--- config.mk ---
export PLATFORM = asap7
export DESIGN_NAME = mp8_run_timer
export DESIGN_NICKNAME = d
export VERILOG_FILES = /design/src/rtl/mp8_run_timer.sv
export SDC_FILE = /design/constraint.sdc
export NUM_CORES = 1
export LEC_CHECK = 0
export BUFFER_PORTS_ARGS = -buffer_cell BUFx4_ASAP7_75t_R
export CORE_AREA = 1 1 7.1 8.5
export CORNER = TC
export CTS_CLUSTER_DIAMETER = 10
export DETAILED_ROUTE_END_ITERATION = 12
export DIE_AREA = 0 0 8.1 9.5
export GPL_ROUTABILITY_DRIVEN = 0
export HOLD_SLACK_MARGIN = 2.0
export PLACE_DENSITY = 0.63
export SYNTH_ARGS = -nofsm -noshare
export SYNTH_HDL_FRONTEND = slang
export SYNTH_SLANG_ARGS = --single-unit
--- constraint.sdc ---
# times in ps, capacitances in fF
create_clock -name clk -period 263 [get_ports clk]
set_clock_uncertainty 5 [all_clocks]
set_input_delay 26.3 -clock clk [delete_from_list [all_inputs] [get_ports clk]]
set_output_delay 26.3 -clock clk [all_outputs]
set_load 2 [all_outputs]
--- src/rtl/mp8_run_timer.sv ---
// Saturating RUN-cycle counter with a timeout flag for the MP-8 run checker.
module mp8_run_timer #(
  parameter int TIMEOUT = 1024,
  parameter int CNT_W   = 16
) (
  input  logic             clk,
  input  logic             reset,
  input  logic             clear,
  input  logic             enable,
  output logic [CNT_W-1:0] count,
  output logic             timeout
);

  localparam logic [CNT_W-1:0] CNT_MAX = '1;
  localparam logic [CNT_W-1:0] TO_LAST = CNT_W'(TIMEOUT - 1);
  // A timeout beyond the counter range can never be reached.
  localparam bit TO_REACHABLE = (longint'(TIMEOUT) - 1) < (longint'(1) << CNT_W);

  // Count RUN cycles; clear has priority, the count sticks at its maximum.
  always_ff @(posedge clk or negedge reset) begin
    // NOTE: sequential state uses non-blocking assignments so every register
    // samples pre-edge values regardless of statement order.
    if (!reset) begin
      count <= '0;
    end else if (clear) begin
      count <= '0;
    end else if (enable && (count != CNT_MAX)) begin
      count <= count + 1'b1;
    end
  end

  // The current RUN cycle is the last one allowed.
  assign timeout = TO_REACHABLE && (count == TO_LAST);

endmodule

==> impl_results.md, run 1 <==
* Status: finished with violations
* Failing checks: negative setup slack
* CP arrival at 245 ps
* Hold EP: count[15]$_DFFE_PN0P_
* Crit-path max FO at 2
* First-pass GRT wire length at 540 um
* Placeable Area at 44.09 um2
* Cell Count Post-Placement at 213
* Maximum clock path buffer count at 2
* Worst-case reg-to-reg path depth at 5
* Post-route worst setup slack at -12.92 ps
* Area share of fa/ha/maj cells after synthesis at 0%
* Max reg flops at 16
* Post-DP HPWL at 245 um
* Final wirelength at 319 um
* Routed vias/inst at 5.449
* Synth Flop Type: DFFASRHQNx1
* Clock sinks at 16
* Stages on worst setup path at 5
* CP Launch Type: register
* Ratio of cells with drive above 1 in the final layout at 40.35%
* Syn Inst Count at 109
* Simple-Gate Fraction of Synth Area at 34.03%
* Power density over the cells at 4216 nW/um2
* Slowest CP cell: DFFASRHQNx1
* Via count at 1226
* Yosys top cell by area: DFFASRHQNx1
* CTS buffer count at 3
* Die Area at 76.95 um2
* Yosys reg bits at 16
* Tmin final at 275.9 ps
* DR WL/cell at 1.418 um
* Detailed Routing Iterations Pass 1 at 2
* WS Path Type: reg -> out
* Die W at 8.100 um
* R2R Setup Slk at -11 ps
* Slew Limit Fails at 0
* DRC at 0
* Port Buffers at 20
* Unique cell type count in the Yosys netlist at 26
* Clk Latency, worst-skew pair at 43 ps
* Pwr Total at 90.17 uW
* Worst slew pin tran at 92.23 ps
* Largest family of logic cells by synthesized area: simple AND/OR/NAND/NOR gates
* R2r startpoint: count[7]$_DFFE_PN0P_
* Leakage at 0.02044 uW
* Htree depth at 1
* Post-synthesis compound-gate area fraction at 14.44%
* Hold path depth at 3
* Final Cycle Share at 104.9%
* RSZ-0062 raised after global routing: true
* Die H at 9.500 um
* Mapped Avg Cell Area at 0.1352 um2
* HP Start: clear
* CP startpoint: count[14]$_DFFE_PN0P_
* Area of the multi-input gates at 7.377 um2
* Critical path data required time at 232 ps
* I/O pins at 21
* ANT cells at 0
* Xor-xnor portion of the synthesized cell area at 0%
* Endpoints failing setup at 12
* Mapped Area at 14.74 um2
* Crit-path cells: BUFx3 > AND4x2 > AND4x1 > AND4x1 > BUFx4f
* Ys async rst share at 100.0%
* Max-cap viol count at 0
* CP bufs+invs at 2
* Fmax at 3.624 GHz
* Reg area at 6.065 um2
* Register area share after synthesis at 41.15%
* Clock tree from TritonCTS: built
* Top delay family on crit path: simple AND/OR/NAND/NOR gates
* Worst reg2reg path endpoint: count[10]$_DFFE_PN0P_
* Root buffer selected by CTS: BUFx2
* Crit end category: primary output
* Synth Warn # at 1
* Total track usage at 5.431%
* Fillers at 249
* Synth-to-layout area growth at 45.11%
* Remaining Overflow, GRT at 0
* Finished Layout Cells at 225
* Leading post-synthesis cells by cell area: DFFASRHQNx1 41%, AO21x1 5.9%, INVx1 5.3%
* Commonest cells in the netlist: 18 x INVx1, 16 x DFFASRHQNx1, 10 x AO21x1
* Clock Pin Slew Worst Setup and Hold Paths at 27 ps
* Max VDD drop at 0.001223 V
* Cell with the most instances after synthesis: INVx1
* Initial drt markers at 21
* Largest net degree at the start of global routing at 17
* Top cell type's share of synthesized area at 41.15%
* FP Rows at 27
* Initial Util at 33.43%
* Vias in the first global route at 1171
* Relative slew slack at 71.18%
* Reg with most FFs: count
* Worst Hold Class: in -> reg
* Crit path top cell by count: AND4x1
* Final net count at 177
* Crit-path max cell delay at 64 ps
* ANT nets after route at 0
* Biggest regs: count (16)
* Final Hold Fails at 0
## layout by cell type (no fill, tap or decap), drive strengths merged, types with 2 or more instances in the layout
| cell | count |
|---|---|
| TIEHI | 16 |
| AO21 | 10 |
| OAI21 | 2 |
| NAND2 | 7 |
| OR3 | 4 |
| BUF | 52 |
| AND4 | 6 |
| AND3 | 14 |
| NOR3 | 3 |
| OR4 | 6 |
| AOI21 | 5 |
| DFFASRHQN | 16 |
| NOR2 | 4 |
| AND5 | 2 |
| INV | 18 |
## per-stage QoR
step	hold WS [ps]	instance area [um2]	setup slack [ps]	util, %	setup TNS (ps)
6_report	10.02	21.39	-12.92	48.51	-98.89
5_1_grt	10.72	21.39	-19.70	48.51	-200.0
4_1_cts	9.063	21.11	-16.16	47.88	-75.54
3_5_place_dp	29.66	20.18	-3.627	45.77	-21.89
3_3_place_gp	29.31	20.18	2.071	45.77	0
2_1_floorplan	0.1373	15.40	-8.122	-	-48.05
## power by group
part           internal (uW)  total, uW  switching [uW]
Combinational           6.50       15.5            8.98
Sequential              40.5       40.8           0.372
Clock                   11.9       33.8            21.9
Total                   58.9       90.2            31.3
## cell type report
cell class / count / area share, %
Tap cell: 54 / 7.362
Tie cell: 16 / 3.272
Timing Repair Buffer: 49 / 21.81
Clock buffer: 3 / 1.022
Inverter: 18 / 3.681
Multi-Input combinational cell: 69 / 34.49
Sequential cell: 16 / 28.36
## how the worst max path moves through the flow
stage	end	slack (ps)
2_1_floorplan	count[3]$_DFFE_PN0P_	-8
3_3_place_gp	count[5]$_DFFE_PN0P_	2
3_5_place_dp	count[1]$_DFFE_PN0P_	-4
4_1_cts	timeout	-16
5_1_grt	timeout	-20
6_report	timeout	-13
## layer usage
metal | global-route usage, % | wire length [um] | part of all wire, % | vias up
M3 | 10.91 | 162 | 51 | 45
M5 | 2.223 | 8 | 2.5 | 0
M2 | 12.03 | 123 | 39 | 687
M1 | - | - | - | 488
M4 | 1.276 | 24 | 7.5 | 6
M7 | 0 | 0 | 0 | -
M6 | 0 | 0 | 0 | 0
## worst min-delay path, delay by kind of cell
kind | cells | cell delay [ps]
buffers and inverters | 2 | 39
AOI/OAI and AO/OA | 1 | 10
## cells by family (layout without fill, tap and decap cells)
| kind of cell | count (synthesis) | count (layout) |
|---|---|---|
| and+or+nand+nor | 49 | 49 |
| DFF | 16 | 16 |
| buffers and inverters | 23 | 70 |
| other | 1 | 16 |
| AOI/OAI and AO/OA | 20 | 20 |
## timing repair
item,4_1_cts,5_1_grt
endpoints found under the setup margin,10,14
hold buffers,3,0
gates resized for setup,2,4
cloned,1,0
setup buffers,4,1
endpoints found under the hold margin,18,0
pin swaps,10,8
No activity file was read; power rests on OpenSTA's default activity.
==> run 2, diff against run 1 <==
- CORE_AREA: 1 1 7.1 8.5 -> 1 1 7.6 7.8
- DIE_AREA: 0 0 8.1 9.5 -> 0 0 8.6 8.8
- PLACE_DENSITY: 0.63 -> 0.64
==> run 2 against run 1 <==
  * The flow still finishes with violations (negative setup slack)
  * Combinational power about the same
  * Total power increased by 15%
  * Hold slack got worse by 1.1 ps
  * Register-to-register slack about the same
  * Die area decreased by 1.7%
  * Final area increased by 1.5%
  * Flip-flop and latch count unchanged
  * Worst setup slack got worse by 2.1 ps
  * Sequential power about the same
  * Sequential share of layout area decreased by 0.42 points
  * Critical path type unchanged
  * Largest power group is now clock
  * Highest routed layer unchanged
==> impl_results.md, run 2 (synthesis results as in run 1) <==
* Max reg flops at 16 (unchanged)
* Clock tree from TritonCTS: built (unchanged)
* Routed vias/inst at 5.605 (was 5.449)
* Status: finished with violations (unchanged)
* WS Path Type: reg -> out (unchanged)
* WL M2 at 135 um (was 123 um)
* Biggest regs: count (16) (unchanged)
* Worst slew pin tran at 91.24 ps (was 92.23 ps)
* Crit-path max cell delay at 65 ps (was 64 ps)
* Fmax at 3.597 GHz (was 3.624 GHz)
* Placeable Area at 42.34 um2 (was 44.09 um2)
* Post-layout util at 51.27% (was 48.51%)
* Tmin final at 278.0 ps (was 275.9 ps)
* Total track usage at 5.882% (was 5.431%)
* Remaining Overflow, GRT at 0 (unchanged)
* Final Hold Fails at 0 (unchanged)
* Hold WS at 8.944 ps (was 10.02 ps)
* Power density over the cells at 4783 nW/um2 (was 4216 nW/um2)
* Max VDD drop at 0.001210 V (was 0.001223 V)
* Worst Hold Class: in -> reg (unchanged)
* Synth-to-layout area growth at 47.28% (was 45.11%)
* Max-cap viol count at 0 (unchanged)
* Die Area at 75.68 um2 (was 76.95 um2)
* Ratio of cells with drive above 1 in the final layout at 41.71% (was 40.35%)
* Crit-path max FO at 2 (unchanged)
* Die W at 8.600 um (was 8.100 um)
* Clk Latency, worst-skew pair at 45 ps (was 43 ps)
* Clock Pin Slew Worst Setup and Hold Paths at 30 ps (was 27 ps)
* Final wirelength at 336 um (was 319 um)
* DRC at 0 (unchanged)
* Detailed Routing Iterations Pass 1 at 2 (unchanged)
* Post-DP HPWL at 256.3 um (was 245 um)
* M4 wire length at 23 um (was 24 um)
* Reg with most FFs: count (unchanged)
* Crit path top cell by count: AND4x1 (unchanged)
* Finished Layout Cells at 223 (was 225)
* Final net count at 180 (was 177)
* Fillers at 252 (was 249)
* FP Rows at 24 (was 27)
* Post-route worst setup slack at -15.00 ps (was -12.92 ps)
* ANT nets after route at 0 (unchanged)
* Most frequent cells in the layout: 26 x BUFx3, 19 x BUFx4, 18 x INVx1 (was 24 x BUFx3, 19 x BUFx4, 18 x INVx1)
* Leakage at 0.02128 uW (was 0.02044 uW)
* Slew Limit Fails at 0 (unchanged)
* Reg area at 6.065 um2 (unchanged)
* RSZ-0062 raised after global routing: true (unchanged)
* Crit end category: primary output (unchanged)
* DR WL/cell at 1.507 um (was 1.418 um)
* Cell Count Post-Placement at 207 (was 213)
* Crit-path cells: BUFx3 > AND4x2 > AND4x1 > AND4x1 > BUFx4f (unchanged)
* Final Cycle Share at 105.7% (was 104.9%)
* Root buffer selected by CTS: BUFx2 (unchanged)
* M3 wire length at 170 um (was 162 um)
* Initial drt markers at 20 (was 21)
* Most common cell after layout, fill and taps aside: BUFx3 (unchanged)
* Failing checks: negative setup slack (unchanged)
* First-pass GRT wire length at 567 um (was 540 um)
* Largest net degree at the start of global routing at 17 (unchanged)
* Initial Util at 34.81% (was 33.43%)
* CTS buffer count at 3 (unchanged)
* Maximum clock path buffer count at 2 (unchanged)
* Slowest CP cell: DFFASRHQNx1 (unchanged)
* Clock sinks at 16 (unchanged)
* Via count at 1250 (was 1226)
* Endpoints failing setup at 12 (unchanged)
* Critical path data required time at 232 ps (about the same)
* CP Launch Type: register (unchanged)
* I/O pins at 21 (unchanged)
* Port Buffers at 20 (unchanged)
* CP arrival at 247 ps (was 245 ps)
* Area of the multi-input gates at 7.450 um2 (was 7.377 um2)
* Htree depth at 1 (unchanged)
* Relative slew slack at 71.49% (was 71.18%)
* ANT cells at 0 (unchanged)
* Fin Setup TNS at -61.02 ps (was -98.89 ps)
* Die H at 8.800 um (was 9.500 um)
* Vias in the first global route at 1240 (was 1171)
==> run 2: through the flow <==
step / cell area, um2 / setup slack [ps] / total power (uW)
2_1_floorplan: 15.40 / -8.122 / 50.56
3_3_place_gp: 19.95 / -0.4491 / 56.22
3_5_place_dp: 19.95 / -4.838 / 56.33
4_1_cts: 21.39 / -15.90 / 105.3
5_1_grt: 21.71 / -24.00 / 108.3
6_report: 21.71 / -15.00 / 103.8
==> run 2: final cells by class <==
| class | instances | area share (%) |
|---|---|---|
| Multi-Input combinational cell | 69 | 34.32 |
| Tie cell | 16 | 3.224 |
| Clock buffer | 4 | 1.813 |
| Tap cell | 48 | 6.447 |
| Timing Repair Buffer | 52 | 22.63 |
| Sequential cell | 16 | 27.94 |
| Inverter | 18 | 3.627 |
==> run 2: final timing paths <==
path | slack [ps] | start | to | depth (start not counted)
min in group asynchronous | 15 | reset | count[11]$_DFFE_PN0P_ | 3
worst max register to register | -12 | count[7]$_DFFE_PN0P_ | count[5]$_DFFE_PN0P_ | 5
worst max-delay path | -15 | count[11]$_DFFE_PN0P_ | timeout | 5
max in group asynchronous | 214 | reset | count[5]$_DFFE_PN0P_ | 3
worst min-delay path | 9 | clear | count[10]$_DFFE_PN0P_ | 3
worst min register to register | 69 | count[7]$_DFFE_PN0P_ | count[7]$_DFFE_PN0P_ | 2
==> run 2: routing by layer <==
metal / global-route usage [%] / share of wire, %
M2: 12.90 / 40
M3: 12.19 / 51
M4: 1.823 / 6.8
M5: 1.494 / 1.8
M6: 0 / 0
M7: 0 / 0
==> run 2: repair_timing <==
action / 4_1_cts / 5_1_grt
gates resized for setup: 5 / 1
hold buffers: 3 / 0
gates cloned: 1 / 0
pin swaps: 14 / 3
endpoints found under the hold margin: 18 / 0
endpoints found under the setup margin: 10 / 14
setup buffers: 5 / 3
==> run 2: where the power goes <==
part           internal (uW)  switching, uW
clock network           24.4           22.9
logic                   6.52           9.13
registers               40.5          0.366
total                   71.4           32.4
==> run 2: worst max-delay path, delay by kind of cell, from the launching register on <==
kind / cells / cell delay (ps)
AND/OR/NAND/NOR: 3 / 94
flip-flops: 1 / 65
buffers and inverters: 2 / 42
